$ cat config.mk
export PLATFORM = ihp-sg13g2
export DESIGN_NAME = divide_float
export DESIGN_NICKNAME = d
export VERILOG_FILES = /design/src/rtl/float_pkg.sv /design/src/rtl/mant_div_step.sv /design/src/rtl/divide_float.sv
export SDC_FILE = /design/constraint.sdc
export NUM_CORES = 1
export LEC_CHECK = 0
export ABC_AREA = 1
export ABC_CLOCK_PERIOD_IN_PS = 5270
export BUFFER_PORTS_ARGS = -buffer_cell sg13g2_buf_2
export CAP_MARGIN = 0
export CORE_MARGIN = 25
export CORE_UTILIZATION = 40
export DETAILED_ROUTE_END_ITERATION = 6
export PLACE_DENSITY = 0.71
export SKIP_CTS_REPAIR_TIMING = 1
export SLEW_MARGIN = 20
export SYNTH_ARGS = -nofsm -noshare
export SYNTH_HDL_FRONTEND = slang
export SYNTH_SLANG_ARGS = --single-unit
$ cat constraint.sdc
create_clock -name clk -period 5.27 [get_ports clk]
set_input_delay 0 -clock clk [delete_from_list [all_inputs] [get_ports clk]]
set_output_delay 0 -clock clk [all_outputs]
set_load 0.005 [all_outputs]
$ cat src/rtl/float_pkg.sv
//==============================================================================
// Module      : float_pkg
// Description : Shared definitions for the ALU 16-bit float format
//               (sign[15], exponent[14:7] bias 127, mantissa[6:0] hidden 1)
//               and the state encoding of the iterative divider.
// Revision    : 1.0 - initial release
//==============================================================================
`timescale 1ns/1ps
`default_nettype none

package float_pkg;

  // Field widths and bias of the ALU float format
  localparam int EXP_W    = 8;
  localparam int MANT_W   = 7;
  localparam int EXP_BIAS = 127;
  localparam int FP_WIDTH = 1 + EXP_W + MANT_W;

  // Canonical encodings shared with the float multiplier
  localparam logic [FP_WIDTH-1:0] FP_ZERO    = 16'h0000;
  localparam logic [FP_WIDTH-1:0] FP_INF_POS = 16'h7F80;

  // Divider control states
  localparam int         ST_W       = 2;
  localparam logic [1:0] ST_IDLE    = 2'd0;
  localparam logic [1:0] ST_DIVIDE  = 2'd1;
  localparam logic [1:0] ST_NORM    = 2'd2;
  localparam logic [1:0] ST_DONE    = 2'd3;

endpackage

`default_nettype wire

$ cat src/rtl/mant_div_step.sv
//==============================================================================
// Module      : mant_div_step
// Description : One combinational restoring-division step. Emits the quotient
//               bit (rem >= d), subtracts the divisor when it fits, and
//               shifts the partial remainder left for the next step.
// Revision    : 1.0 - initial release
//==============================================================================
`timescale 1ns/1ps
`default_nettype none

module mant_div_step
  import float_pkg::*;
#(
  parameter int REM_W = MANT_W + 3
) (
  input  logic [REM_W-1:0] rem,
  input  logic [REM_W-1:0] d,
  output logic [REM_W-1:0] rem_next,
  output logic             q_bit
);

  logic [REM_W-1:0] diff;

  // Restoring step: the remainder stays below 2*d, so the shift never loses a set bit
  always_comb begin
    q_bit    = (rem >= d);
    diff     = q_bit ? (rem - d) : rem;
    rem_next = diff << 1;
  end

endmodule

`default_nettype wire

$ cat src/rtl/divide_float.sv
//==============================================================================
// Module      : divide_float
// Description : Iterative multi-cycle float divider (outf = in1 / in2).
//               Nine restoring steps, one normalize cycle, truncating result.
//               busy/done are registered, so done rises 11 edges after the
//               accepting edge regardless of operand values.
// Revision    : 1.0 - initial release
//==============================================================================
`timescale 1ns/1ps
`default_nettype none

module divide_float #(
  parameter int EXP_BIAS = float_pkg::EXP_BIAS,
  parameter int MANT_W   = float_pkg::MANT_W,
  parameter int WIDTH    = 1 + float_pkg::EXP_W + MANT_W
) (
  input  logic             clk,
  input  logic             rst_n,
  input  logic             start,
  input  logic [WIDTH-1:0] in1,
  input  logic [WIDTH-1:0] in2,
  output logic             busy,
  output logic             done,
  output logic [WIDTH-1:0] outf,
  output logic             div_zero,
  output logic             ovf,
  output logic             unf
);

  import float_pkg::EXP_W;
  import float_pkg::FP_ZERO;
  import float_pkg::FP_INF_POS;
  import float_pkg::ST_W;
  import float_pkg::ST_IDLE;
  import float_pkg::ST_DIVIDE;
  import float_pkg::ST_NORM;
  import float_pkg::ST_DONE;

  localparam int Q_W   = MANT_W + 2;   // quotient bits, value in [0.5, 2)
  localparam int REM_W = MANT_W + 3;   // partial remainder width
  localparam int CNT_W = 4;
  localparam int E_W   = EXP_W + 2;    // signed working exponent

  localparam logic        [E_W-1:0]   BIAS_E   = E_W'(EXP_BIAS);
  localparam logic signed [E_W-1:0]   E_MAX    = E_W'((1 << EXP_W) - 2);
  localparam logic signed [E_W-1:0]   E_MIN    = E_W'(1);
  localparam logic        [CNT_W-1:0] LAST_CNT = CNT_W'(Q_W - 1);

  logic [ST_W-1:0]   state_q,    state_d;
  logic [CNT_W-1:0]  cnt_q,      cnt_d;
  logic [REM_W-1:0]  rem_q,      rem_d;
  logic [MANT_W:0]   dvs_q,      dvs_d;
  logic [Q_W-1:0]    quo_q,      quo_d;
  logic [E_W-1:0]    exp_q,      exp_d;
  logic              sign_q,     sign_d;
  logic              a_zero_q,   a_zero_d;
  logic              b_zero_q,   b_zero_d;
  logic [WIDTH-1:0]  outf_q,     outf_d;
  logic              div_zero_q, div_zero_d;
  logic              ovf_q,      ovf_d;
  logic              unf_q,      unf_d;
  logic              busy_q,     busy_d;
  logic              done_q,     done_d;

  logic [REM_W-1:0]  rem_next;
  logic              q_bit;
  logic [E_W-1:0]    exp_n;
  logic [MANT_W-1:0] mant_n;

  mant_div_step #(
    .REM_W (REM_W)
  ) u_step (
    .rem      (rem_q),
    .d        (REM_W'(dvs_q)),
    .rem_next (rem_next),
    .q_bit    (q_bit)
  );

  // Next-state logic: operand capture, iteration, normalize/special cases
  always_comb begin
    state_d    = state_q;
    cnt_d      = cnt_q;
    rem_d      = rem_q;
    dvs_d      = dvs_q;
    quo_d      = quo_q;
    exp_d      = exp_q;
    sign_d     = sign_q;
    a_zero_d   = a_zero_q;
    b_zero_d   = b_zero_q;
    outf_d     = outf_q;
    div_zero_d = div_zero_q;
    ovf_d      = ovf_q;
    unf_d      = unf_q;

    // A quotient below 1.0 needs one extra left shift and an exponent decrement
    mant_n = quo_q[Q_W-1] ? quo_q[Q_W-2:1] : quo_q[Q_W-3:0];
    exp_n  = quo_q[Q_W-1] ? exp_q : (exp_q - E_W'(1));

    case (state_q)
      ST_IDLE: begin
        if (start) begin
          state_d    = ST_DIVIDE;
          sign_d     = in1[WIDTH-1] ^ in2[WIDTH-1];
          exp_d      = E_W'(in1[WIDTH-2 -: EXP_W]) - E_W'(in2[WIDTH-2 -: EXP_W]) + BIAS_E;
          rem_d      = REM_W'({1'b1, in1[MANT_W-1:0]});
          dvs_d      = {1'b1, in2[MANT_W-1:0]};
          quo_d      = '0;
          cnt_d      = '0;
          a_zero_d   = (in1[WIDTH-2:0] == '0);
          b_zero_d   = (in2[WIDTH-2:0] == '0);
          div_zero_d = 1'b0;
          ovf_d      = 1'b0;
          unf_d      = 1'b0;
        end
      end
      ST_DIVIDE: begin
        rem_d = rem_next;
        quo_d = {quo_q[Q_W-2:0], q_bit};
        cnt_d = cnt_q + CNT_W'(1);
        if (cnt_q == LAST_CNT) begin
          state_d = ST_NORM;
        end
      end
      ST_NORM: begin
        state_d = ST_DONE;
        if (b_zero_q) begin
          outf_d     = WIDTH'(FP_INF_POS) | {sign_q, {(WIDTH-1){1'b0}}};
          div_zero_d = 1'b1;
        end else if (a_zero_q) begin
          outf_d = WIDTH'(FP_ZERO);
        end else if ($signed(exp_n) > E_MAX) begin
          outf_d = WIDTH'(FP_INF_POS) | {sign_q, {(WIDTH-1){1'b0}}};
          ovf_d  = 1'b1;
        end else if ($signed(exp_n) < E_MIN) begin
          outf_d = WIDTH'(FP_ZERO);
          unf_d  = 1'b1;
        end else begin
          outf_d = {sign_q, exp_n[EXP_W-1:0], mant_n};
        end
      end
      ST_DONE: begin
        state_d = ST_IDLE;
      end
      default: begin
        state_d = ST_IDLE;
      end
    endcase

    // Handshake outputs trail the state by one cycle
    busy_d = (state_q == ST_DIVIDE) || (state_q == ST_NORM);
    done_d = (state_q == ST_DONE);
  end

  // State and datapath registers, cleared asynchronously
  always_ff @(posedge clk or negedge rst_n) begin
    if (!rst_n) begin
      state_q    <= ST_IDLE;
      cnt_q      <= '0;
      rem_q      <= '0;
      dvs_q      <= '0;
      quo_q      <= '0;
      exp_q      <= '0;
      sign_q     <= 1'b0;
      a_zero_q   <= 1'b0;
      b_zero_q   <= 1'b0;
      outf_q     <= '0;
      div_zero_q <= 1'b0;
      ovf_q      <= 1'b0;
      unf_q      <= 1'b0;
      busy_q     <= 1'b0;
      done_q     <= 1'b0;
    end else begin
      state_q    <= state_d;
      cnt_q      <= cnt_d;
      rem_q      <= rem_d;
      dvs_q      <= dvs_d;
      quo_q      <= quo_d;
      exp_q      <= exp_d;
      sign_q     <= sign_d;
      a_zero_q   <= a_zero_d;
      b_zero_q   <= b_zero_d;
      outf_q     <= outf_d;
      div_zero_q <= div_zero_d;
      ovf_q      <= ovf_d;
      unf_q      <= unf_d;
      busy_q     <= busy_d;
      done_q     <= done_d;
    end
  end

  assign busy     = busy_q;
  assign done     = done_q;
  assign outf     = outf_q;
  assign div_zero = div_zero_q;
  assign ovf      = ovf_q;
  assign unf      = unf_q;

endmodule

`default_nettype wire
* After elaboration in Yosys (flattened, before gate mapping)
Index checks and enable logic that the tools add are counted.
Word-level totals: logic and storage cells 76, output and inout bits 21, bits of input ports 35, register bits after elaboration 67
Cells by class: bitwise logic cells 1, equal/unequal tests 12, magnitude comparators 3, muxes and demuxes 28, $add $sub $neg 5, reduce and logical (&&, ||, !) cells 12
Operator list (count):
- $mux W16 | 4
- $logic_not A15 Y1 | 2
- $mux W10 | 2
- $pmux W10 S2 | 1
- $mux W9 | 2
- $pmux W9 S2 | 1
- $ne A2 B2 Y1 const B | 8
- $add A9 B8 Y10 const B | 1
- $ge A10 B8 Y1 | 1
- $gt A10 B9 Y1 const B | 1
- $lt A10 B2 Y1 const B | 1
- $sub A10 B1 Y10 const B | 1
- $mux W1 | 9
- $sub A8 B8 Y9 | 1
- $sub A9 B8 Y9 | 1
- $pmux W2 S4 | 1
- $pmux W4 S2 | 1
- $mux W7 | 1
- $pmux W1 S2 | 3
- $reduce_and A2 Y1 | 3
- $reduce_and A6 Y1 | 1
- $reduce_and A5 Y1 | 1
- $add A4 B1 Y4 const B | 1
- $eq A2 B2 Y1 const B | 2
- 9 further kinds | 11

* Longest topological paths before layout
Gate-level depths: netlist (run 1).
depth in word-level cells 8, depth in mapped cells 19, gate-level depth less buffers 19

* Hierarchy
Synthesis (run 1) repeated with hierarchy kept, for this count alone.
Unflattened totals: cell total of the unflattened synthesis 493, area, all modules 7072.3 µm²
Modules (own cells, without submodules):
- divide_float | area an instance 6277.7 µm², instances 1, cells an instance 409, sequential area each 3282.2 µm²
- mant_div_step | area an instance 794.7 µm², instances 1, cells an instance 84, sequential area each 0.0 µm²

* Least setup slack after synthesis (run 1)
No wires, ideal clock.
kind reg-to-reg, start reg quo_q[8], end reg outf_q[0], in the netlist outf[0], stages on the path, launching flop included 15, path slack 3.489 ns, clock period less this slack 1.781 ns, setup time 0.129 ns, data arrival time 1.653 ns, data required time 5.141 ns, buffers on the path 1, path through dfrbpq_1 > buf_16 > nor2_2 > nand3_1 > nand2b_2 > nor3_2 > nand2_2 > nor3_2 > xnor2_1 > nand2_2 > nor2_2 > inv_4 > nor3_2 > nand3_1 > o21ai_1
Between the ends: longest elaborated chain between the ends 6, elaborated cells on any way between the ends 8, those cells by class order compare: 2; mux: 6
Ends and longest elaborated chain:
- start, declared | line divide_float.sv:53 | logic [Q_W-1:0] quo_q, quo_d;
- start signal, assigned | line divide_float.sv:177 | quo_q <= quo_d;
- $mux W10 | line divide_float.sv:97 | exp_n = quo_q[Q_W-1] ? exp_q : (exp_q - E_W'(1));
- $lt A10 B2 Y1 | line divide_float.sv:134 | end else if ($signed(exp_n) < E_MIN) begin
- $mux W16 | line divide_float.sv:134
- $mux W16 (*) | line divide_float.sv:131 | end else if ($signed(exp_n) > E_MAX) begin
- $mux W16 (*) | line divide_float.sv:129 | end else if (a_zero_q) begin
- $mux W16 (*) | line divide_float.sv:126 | if (b_zero_q) begin
- end signal, assigned | line divide_float.sv:182 | outf_q <= outf_d;
- end, declared | line divide_float.sv:58 | logic [WIDTH-1:0] outf_q, outf_d;
Every way passes the cells marked *; elsewhere a longest branch is shown, timed or not. A chain may end at the register's enable or synchronous reset.

* Final worst setup path (run 1)
start reg state_q[1], end reg b_zero_q
Between the ends: longest elaborated chain between the ends 2
Ends and longest elaborated chain:
- start, declared | line divide_float.sv:49 | logic [ST_W-1:0] state_q, state_d;
- start signal, assigned | line divide_float.sv:173 | state_q <= state_d;
- $logic_not A2 Y1 | line divide_float.sv:99 | case (state_q)
- $reduce_and A2 Y1 (no line)
- end signal, assigned | line divide_float.sv:181 | b_zero_q <= b_zero_d;
- end, declared | line divide_float.sv:57 | logic b_zero_q, b_zero_d;
No other way between the ends.

==> impl_metrics.toml, run 1 <==
[status]
status = "finished with violations"
failed_checks = "fanout limit"

[placement]
dp_hpwl_um = 10300
gp_congestion = 0.512
portBuffers = 55

[setup_path]
arrival_ns = 2.18
crit_chain = "nor3_1, buf_1, buf_1, buf_1, nand4_1, dlygate4sd3_1, o21ai_1"
start_kind = "register"
endpoint = "b_zero_q$_DFFE_PN0P_"
crit_top_cell = "buf_1"
critPathBufInv = 4
crit_required_ns = 5.47
path_delay_family = "buffers and inverters"
r2r_cells = 7
startpoint = "state_q[1]$_DFFE_PN0P_"
r2r_start = "state_q[1]$_DFFE_PN0P_"
crit_type = "register to register"
critPathMaxFanout = 8
critPathSlowestCell = "nor3_1"
cp.depth = 7
cp-end-kind = "register"
reg2reg_slack_ns = 3.30
rr_endpoint = "b_zero_q$_DFFE_PN0P_"
slowest_delay_ns = 0.47

[synth]
synth-seq-area-share_pct = 48.0
synth-compound-area-share_pct = 11.7
synth.distinct_cells = 29
synthMuxAreaShare_pct = 0.531
synth_cells = 477
synth_seq_cells = 67
synth_comb_area_leader = "simple AND/OR/NAND/NOR gates"
synth_nets = 512
synth-simple-area-share_pct = 25.6
synth_warnings = 1
synth_area_um2 = 6830
syn_avg_cell_area_um2 = 14.3
ys.flop_type = "dfrbpq_1"
synth_xor_area_share_pct = 6.59

[power]
intPower_mw = 1.55
power_frac_comb_pct = 33.9
totalPowerFinal_mw = 2.22
clockPowerShare_pct = 17.1
power.density_nw_per_um2 = 268
pwr-share-seq_pct = 49.0
switching_power_mw = 0.667
p_sw_share_pct = 30.0
leakagePower_nw = 575
peakVddDrop_mv = 2.72

[sta]
relSlewSlack_pct = 77.6
period_needed_ns = 1.97
hold_viol = 0
fin_crit_sh_pct = 37.5
drv_fanout = 1
clock_skew_ns = 0.00503
drv_slew = 0
finalSetupViolations = 0
final.setup.tns_ns = 0
worst_pin_slew_ns = 0.562
fmax_mhz = 507
grt_setup_unrepaired = "false"

[floorplanning]
die_w_um = 181
num_tap_cells = 0
core_um2 = 16700
placementRows = 34
start_util_pct = 40.9
boundaryPins = 56
die-area_um2 = 32700
die_h_um = 181

[cells_and_area]
final_layout_size_suffix_gt1_share_pct = 13.5
fillCellCount = 977
diodes = 0
layout_commonest_cell = "nand2_1"
seqCellArea_um2 = 3280
fin_nets = 625
multi_input_area_um2 = 3030
syn_to_final_growth_pct = 21.2
final_cell_mix = "nand2_1 (103), inv_1 (82), dfrbpq_1 (67)"

[route]
ant_nets = 0
drc_errors = 0
vias = 3358
route.metal3.wl_um = 6070
post_drt_wl_per_cell_um = 21.4
drtIter0Drc = 126
wl_metal2_um = 6510
drtPass1Iterations = 4
drt_wl_total_um = 12900
vias_per_cell = 5.59
metal4_length_um = 267

[global_route]
antenna_found_initial = 0
grt_pass1_wl_um = 20300
grt_usage_pct = 5.32
overflow = 0
grt_pass1_vias = 3354
grt_max_degree = 17

[job]
drv_cap = 0

[clocking]
cts-root-buf = "buf_4"
cts_num_sinks = 67
htree_levels = 4
clock_latency_ns = 0.33
cts_buffers = 17
path_clk_slew_ns = 0.03
cts_tree = "built"
clockBufferDepth = 2

[hold_path]
hold_path_class = "input pin to register"
-- power groups by stage --
| stage | logic, mW | clock network [mW] | registers [mW] |
|---|---|---|---|
| floorplan | 0.546 | 0 | 1.08 |
| global placement | 0.721 | 0 | 1.09 |
| detailed placement | 0.742 | 0 | 1.10 |
| CTS | 0.747 | 0.387 | 1.09 |
| global route | 0.858 | 0.411 | 1.11 |
| finish | 0.752 | 0.381 | 1.09 |
-- through the flow --
stage	setup slack [ns]	hold slack (ns)	utilization, %	instances	area (µm²)
2_1_floorplan	3.49	0.0970	-	477	6830
3_3_place_gp	3.45	0.176	44.2	544	7380
3_5_place_dp	3.31	0.181	44.2	544	7380
4_1_cts	3.31	-0.172	46.9	574	7840
5_1_grt	3.05	0.0305	49.6	601	8280
6_report	3.30	0.0111	49.6	601	8280
-- worst min-delay path, delay by kind of cell --
family | cells | cell delay, ns
buf+inv | 1 | 0.08
compound gates | 2 | 0.10
simple gates | 2 | 0.13
-- worst min path at each step --
stage | endpoint | slack, ns | from | cells after the start
after floorplan | a_zero_q$_DFFE_PN0P_ | 0.1 | rst_n | 0
after global placement | dvs_q[2]$_DFFE_PN0P_ | 0.18 | in2[2] | 3
after detailed placement | dvs_q[5]$_DFFE_PN0P_ | 0.18 | in2[5] | 3
after CTS | dvs_q[2]$_DFFE_PN0P_ | -0.17 | in2[2] | 3
after global routing | exp_q[9]$_DFFE_PN0P_ | 0.03 | in2[14] | 5
final | exp_q[9]$_DFFE_PN0P_ | 0.01 | in2[14] | 5
-- sequential cells by signal, indices dropped and copies added (netlist names), 2 cells and up --
register and count:
cnt_q 4, dvs_q 8, exp_q 10, outf 16
quo_q 9, rem_q 10, state_q 2
-- routing by layer --
metal	vias to the layer above	global-route usage, %	part of all wire, %
Metal5	-	0	0
Metal2	1486	12.2	51
Metal3	42	9.39	47
Metal1	1830	-	-
Metal4	0	0	2.1
-- area by class of cell --
cell class	instances	share of cell area, %
timing repair buffer	107	13.5
clock inverter	13	0.854
sequential	67	39.6
inverter	70	4.66
clock buffer	17	4.73
multi-input combinational	327	36.6
-- synth_stat cells (2+ instances only) --
master | count | area share [%]
a21o_1 | 3 | 0.56
a21oi_1 | 23 | 3.1
a22oi_1 | 19 | 3.0
buf_1 | 12 | 1.3
dfrbpq_1 | 67 | 48
inv_1 | 69 | 5.5
mux2_1 | 2 | 0.53
nand2_1 | 103 | 11
nand2_2 | 2 | 0.32
nand2b_1 | 18 | 2.4
nand3_1 | 29 | 3.9
nand4_1 | 4 | 0.64
nor2_1 | 27 | 2.9
nor2_2 | 2 | 0.32
nor2b_1 | 5 | 0.66
nor3_1 | 4 | 0.53
nor3_2 | 3 | 0.72
nor4_1 | 8 | 1.3
o21ai_1 | 38 | 5.0
xnor2_1 | 27 | 5.7
xor2_1 | 4 | 0.85
-- cell families (layout without fill, tap and decap cells) --
family	count (synthesis)	count (layout)
xor gates and xnor gates	31	31
DFF	67	67
muxes	2	2
AOI/OAI and AO/OA	83	83
buffers and inverters	83	207
and+or+nand+nor	211	211
Power figures use the tool's default switching activity.
==> run 2: changes to the inputs <==
--- a/config.mk
+++ b/config.mk
@@ -5,14 +5,14 @@
 export SDC_FILE = /design/constraint.sdc
 export NUM_CORES = 1
 export LEC_CHECK = 0
-export ABC_AREA = 1
-export ABC_CLOCK_PERIOD_IN_PS = 5270
+export ABC_AREA = 0
+export ABC_CLOCK_PERIOD_IN_PS = 1900
 export BUFFER_PORTS_ARGS = -buffer_cell sg13g2_buf_2
 export CAP_MARGIN = 0
 export CORE_MARGIN = 25
 export CORE_UTILIZATION = 40
 export DETAILED_ROUTE_END_ITERATION = 6
-export PLACE_DENSITY = 0.71
+export PLACE_DENSITY = 0.7
 export SKIP_CTS_REPAIR_TIMING = 1
 export SLEW_MARGIN = 20
 export SYNTH_ARGS = -nofsm -noshare
==> constraint.sdc (replaced) <==
create_clock -name clk -period 1.9 [get_ports clk]
set_input_delay 0 -clock clk [delete_from_list [all_inputs] [get_ports clk]]
set_output_delay 0 -clock clk [all_outputs]
set_load 0.005 [all_outputs]
==> impl_metrics.toml, run 2 <==
[status]
status = "finished with violations"
failed_checks = "fanout limit"

[synth]
synth_warnings = 1
synth-seq-area-share_pct = 46.2
synth_cells = 470
ys.flop_type = "dfrbpq_1"
syn_avg_cell_area_um2 = 15.1
synthTopCellsByArea = "dfrbpq_1 (46%), o21ai_1 (6.4%), a21oi_1 (6.1%)"
synth_common_cells = "dfrbpq_1 (67), o21ai_1 (50), a21oi_1 (48), inv_1 (45), nand2_1 (45)"
synth_area_um2 = 7100
synth_seq_cells = 67
synth.distinct_cells = 35
synth_nets = 505
synth_most_common_cell = "dfrbpq_1"
synth_top_cell_area_share_pct = 46.2
synth_top_area_cell = "dfrbpq_1"

[route]
ant_nets = 0
drt_wl_total_um = 13600
vias = 3504
drtIter0Drc = 162
post_drt_wl_per_cell_um = 23.3
drc_errors = 0
drtPass1Iterations = 4
vias_per_cell = 5.98

[job]
drv_cap = 0

[sta]
final.setup.tns_ns = 0
drv_fanout = 1
layout_setup_ws_ns = 0.338
drv_slew = 0
fin_crit_sh_pct = 82.2
clock_skew_ns = 0.00530
grt_setup_unrepaired = "false"
finalSetupViolations = 0
relSlewSlack_pct = 85.3
fmax_mhz = 640
worst_pin_slew_ns = 0.370
period_needed_ns = 1.56
hold_viol = 0

[cells_and_area]
final_layout_size_suffix_gt1_share_pct = 14.0
largest_register_ffs = 16
layout_commonest_cell = "dfrbpq_1"
fillCellCount = 979
diodes = 0
fin_nets = 610
final_cell_mix = "dfrbpq_1 (67), inv_1 (58), buf_2 (57)"
syn_to_final_growth_pct = 19.2

[setup_path]
slowest_delay_ns = 0.20
crit_required_ns = 2.10
critPathMaxFanout = 4
start_kind = "register"
crit_chain = "nand2b_1, a21o_1, a21o_1, a21o_1, a221oi_1, buf_1, a21oi_1, xnor2_1, a221oi_1"
cp-end-kind = "register"
crit_type = "register to register"
critPathSlowestCell = "dfrbpq_1"
arrival_ns = 1.76
critPathBufInv = 1
crit_top_cell = "a21o_1"
path_delay_family = "compound AO/OA/AOI/OAI gates"

[clocking]
cts_num_sinks = 67
path_clk_slew_ns = 0.04
clock_latency_ns = 0.33
cts-root-buf = "buf_4"
htree_levels = 4
cts_tree = "built"
clockBufferDepth = 2
cts_buffers = 17

[global_route]
antenna_found_initial = 0
grtUsagemetal2_pct = 13.3
grtUsagemetal4_pct = 0
grt_pass1_vias = 3576
metal3_usage_pct = 9.55
grt_busiest_layer = "Metal2"
grt_pass1_wl_um = 21800
grt_usage_pct = 5.61
overflow = 0
grt_max_degree = 17

[floorplanning]
core_um2 = 17000
die_w_um = 183
boundaryPins = 56
die_h_um = 183
start_util_pct = 41.7
placementRows = 34
num_tap_cells = 0
die-area_um2 = 33600

[placement]
dp_hpwl_um = 10800
portBuffers = 55
gp_congestion = 0.518
dp_slack_ns = 0.359

[power]
peakVddDrop_mv = 6.43
leakagePower_nw = 587
power.density_nw_per_um2 = 710
totalPowerFinal_mw = 6.00

[hold_path]
hold_path_class = "input pin to register"
-- run 2: cell type report --
cell class | count | area (µm²) | share of cell area, %
multi-input cells | 334 | 3350 | 39.6
flip-flops and latches | 67 | 3280 | 38.8
repair buffers | 110 | 1120 | 13.2
clock buffers | 17 | 392 | 4.63
inverters | 45 | 245 | 2.90
clock inverters | 13 | 70.8 | 0.836
-- run 2: per-layer routing --
| layer | vias to the layer above | routed length (µm) |
|---|---|---|
| Metal4 | 2 | 229 |
| Metal3 | 43 | 6520 |
| Metal5 | - | 0 |
| Metal1 | 1877 | - |
| Metal2 | 1582 | 6880 |
-- run 2: path summary, 6_finish.rpt --
path                                      start                      to  cells past startpoint  slack, ns
max                        rem_q[0]$_DFFE_PN0P_    rem_q[1]$_DFFE_PN0P_                      9       0.34
min                                     in2[14]    exp_q[8]$_DFFE_PN0P_                      4      0.003
max reg2reg                rem_q[0]$_DFFE_PN0P_    rem_q[1]$_DFFE_PN0P_                      9       0.34
min reg2reg                 outf[6]$_DFFE_PN0P_     outf[6]$_DFFE_PN0P_                      2       0.28
max in group asynchronous                 rst_n  state_q[0]$_DFFE_PN0P_                      4       1.11
min in group asynchronous                 rst_n     outf[6]$_DFFE_PN0P_                      2       0.24
-- run 2: cells by family after synthesis --
group	after synthesis	share of synthesized area (%)
mux	5	1.30
buf+inv	69	6.54
compound gates	129	17.9
flops	67	46.2
xor+xnor	30	6.14
simple gates	170	21.9
-- run 2: per-stage QoR --
step                      std cells  hold slack (ns)  area, µm²  util, %
after floorplan                 470           0.0956       7100        -
final                           586          0.00259       8460     49.7
after detailed placement        532            0.173       7610     44.7
after global routing            586          0.00693       8460     49.7
after global placement          532            0.171       7610     44.7
after CTS                       562           -0.183       8070     47.4
-- run 2: report_power, final --
part / total, mW / internal [mW] / switching, mW
logic: 1.90 / 0.896 / 1.00
registers: 3.03 / 2.71 / 0.321
clock network: 1.07 / 0.654 / 0.419
total: 6.00 / 4.26 / 1.74
-- run 2: worst register-to-register path: stages (launching register included) --
cell and delay, ns:
dfrbpq_1 0.20, nand2b_1 0.15, a21o_1 0.17, a21o_1 0.15, a21o_1 0.15, a221oi_1 0.18, buf_1 0.14, a21oi_1 0.09
xnor2_1 0.10, a221oi_1 0.11
==> run 3: changes to the inputs <==
--- a/config.mk
+++ b/config.mk
@@ -5,14 +5,14 @@
 export SDC_FILE = /design/constraint.sdc
 export NUM_CORES = 1
 export LEC_CHECK = 0
-export ABC_AREA = 0
-export ABC_CLOCK_PERIOD_IN_PS = 1900
+export ABC_AREA = 1
+export ABC_CLOCK_PERIOD_IN_PS = 1500
 export BUFFER_PORTS_ARGS = -buffer_cell sg13g2_buf_2
 export CAP_MARGIN = 0
 export CORE_MARGIN = 25
 export CORE_UTILIZATION = 40
 export DETAILED_ROUTE_END_ITERATION = 6
-export PLACE_DENSITY = 0.7
+export PLACE_DENSITY = 0.71
 export SKIP_CTS_REPAIR_TIMING = 1
 export SLEW_MARGIN = 20
 export SYNTH_ARGS = -nofsm -noshare
==> constraint.sdc (replaced) <==
create_clock -name clk -period 1.5 [get_ports clk]
set_input_delay 0 -clock clk [delete_from_list [all_inputs] [get_ports clk]]
set_output_delay 0 -clock clk [all_outputs]
set_load 0.005 [all_outputs]
==> impl_metrics.toml, run 3 (synthesis results as in run 1) <==
[route]
ant_nets = 0
drt_wl_total_um = 14100
drtPass1Iterations = 4
drtIter0Drc = 157
vias = 3666
drc_errors = 0
vias_per_cell = 5.57
post_drt_wl_per_cell_um = 21.5

[power]
power.density_nw_per_um2 = 954
peakVddDrop_mv = 20.4
leakagePower_nw = 542
totalPowerFinal_mw = 8.43

[clocking]
cts_num_sinks = 67
cts_buffers = 17
clockBufferDepth = 2
clock_latency_ns = 0.34
cts_tree = "built"
htree_levels = 4
path_clk_slew_ns = 0.03
cts-root-buf = "buf_4"

[cells_and_area]
syn_to_final_growth_pct = 29.3
largest_register_ffs = 16
diodes = 0
fin_nets = 682
layout_commonest_cell = "nand2_1"
final_cell_mix = "nand2_1 (87), inv_1 (78), buf_1 (73)"
fillCellCount = 982
final_layout_size_suffix_gt1_share_pct = 17.8

[sta]
relSlewSlack_pct = 88.1
finalSetupViolations = 21
fin_crit_sh_pct = 111
drv_slew = 0
period_needed_ns = 1.66
whs_ns = -0.00792
final.setup.tns_ns = -2.01
worst_pin_slew_ns = 0.298
grt_setup_unrepaired = "true"
hold_viol = 1
clock_skew_ns = 0.00935
layout_setup_ws_ns = -0.163
drv_fanout = 1
fmax_mhz = 601

[global_route]
grtUsagemetal2_pct = 13.0
grt_pass1_wl_um = 21100
overflow = 0
grt_pass1_vias = 3501
grt_max_degree = 17
grtUsagemetal4_pct = 0.108
grt_busiest_layer = "Metal2"
grt_usage_pct = 5.48
metal3_usage_pct = 9.26
antenna_found_initial = 0

[floorplanning]
core_um2 = 16700
die_h_um = 181
boundaryPins = 56
start_util_pct = 40.9
die-area_um2 = 32700
num_tap_cells = 0
die_w_um = 181
placementRows = 34

[status]
status = "finished with violations"
failed_checks = "hold timing, fanout limit, setup timing"

[setup_path]
slowest_delay_ns = 0.19
crit_chain = "nor2_2, nand3_1, nand2b_2, nor3_2, nand2_2, nor3_2, xnor2_1, buf_2, buf_1, buf_1, buf_1, buf_1, nand3_1, a22oi_1"
crit_top_cell = "buf_1"
rr_endpoint = "outf[9]$_DFFE_PN0P_"
critPathMaxFanout = 3
reg2reg_slack_ns = -0.16
cp-end-kind = "register"
critPathSlowestCell = "dfrbpq_2"
crit_required_ns = 1.70
arrival_ns = 1.86
r2r_cells = 14
crit_type = "register to register"
r2r_start = "exp_q[0]$_DFFE_PN0P_"
start_kind = "register"

[placement]
dp_hpwl_um = 10700
portBuffers = 55
gp_congestion = 0.499

[hold_path]
min_to = "exp_q[9]$_DFFE_PN0P_"
hold_path_class = "input pin to register"
hp-start = "in2[14]"
hold_depth = 5

[job]
drv_cap = 0
==> run 3: changes by cell type in the layout (fill, tap and decap cells not counted), sizes merged, moves of 8 or more <==
cell | before | now
nor2 | 17 | 29
inv | 58 | 83
nor2b | 26 | 5
nand2 | 46 | 105
nand3 | 8 | 29
buf | 103 | 153
a21oi | 48 | 23
a221oi | 8 | 0
nor3 | 19 | 7
o21ai | 50 | 38
==> run 3: worst max-delay path: cells and delay by family (launching register included) <==
kind	cells	cell delay [ns]
AOI/OAI and AO/OA	1	0.11
buffers and inverters	5	0.40
xor gates and xnor gates	1	0.14
and+or+nand+nor	7	0.69
DFF	1	0.19
==> run 3: area by class of cell <==
| type | instances | area, µm² | area share (%) |
|---|---|---|---|
| multi-input combinational | 327 | 3120 | 35.2 |
| clock inverter | 13 | 70.8 | 0.801 |
| timing repair buffer | 164 | 1580 | 17.9 |
| inverter | 70 | 394 | 4.45 |
| clock buffer | 17 | 392 | 4.43 |
| sequential | 67 | 3290 | 37.2 |
==> run 3: how the worst max path moves through the flow <==
| stage | startpoint | endpoint | slack [ns] |
|---|---|---|---|
| floorplan | quo_q[8]$_DFFE_PN0P_ | outf[1]$_DFFE_PN0P_ | -0.27 |
| finish | exp_q[0]$_DFFE_PN0P_ | outf[9]$_DFFE_PN0P_ | -0.16 |
| global placement | dvs_q[1]$_DFFE_PN0P_ | rem_q[2]$_DFFE_PN0P_ | -0.03 |
| CTS | exp_q[0]$_DFFE_PN0P_ | outf[6]$_DFFE_PN0P_ | -0.10 |
| global route | exp_q[0]$_DFFE_PN0P_ | outf[9]$_DFFE_PN0P_ | -0.29 |
| detailed placement | exp_q[0]$_DFFE_PN0P_ | outf[6]$_DFFE_PN0P_ | -0.09 |
==> run 3: power breakdown <==
part           internal [mW]  switching (mW)  total (mW)
sequential              3.52           0.313        3.83
clock                  0.829           0.525        1.35
combinational           1.46            1.78        3.25
total                   5.81            2.62        8.43
==> run 3: per-layer routing <==
layer | share of wire (%) | routed length [µm]
Metal4 | 2.3 | 324
Metal5 | 0.057 | 8
Metal3 | 44 | 6260
Metal2 | 53 | 7530
==> run 3: per-stage QoR <==
| stage | util, % | cell area [µm²] | setup slack, ns | hold slack (ns) | cells |
|---|---|---|---|---|---|
| after detailed placement | 46.2 | 7720 | -0.0850 | 0.180 | 589 |
| final | 52.9 | 8840 | -0.163 | -0.00792 | 658 |
| after global routing | 52.9 | 8840 | -0.290 | 0.0125 | 658 |
| after floorplan | - | 6840 | -0.270 | 0.0970 | 477 |
| after global placement | 46.2 | 7720 | -0.0295 | 0.175 | 589 |
| after CTS | 49.0 | 8180 | -0.105 | -0.175 | 619 |
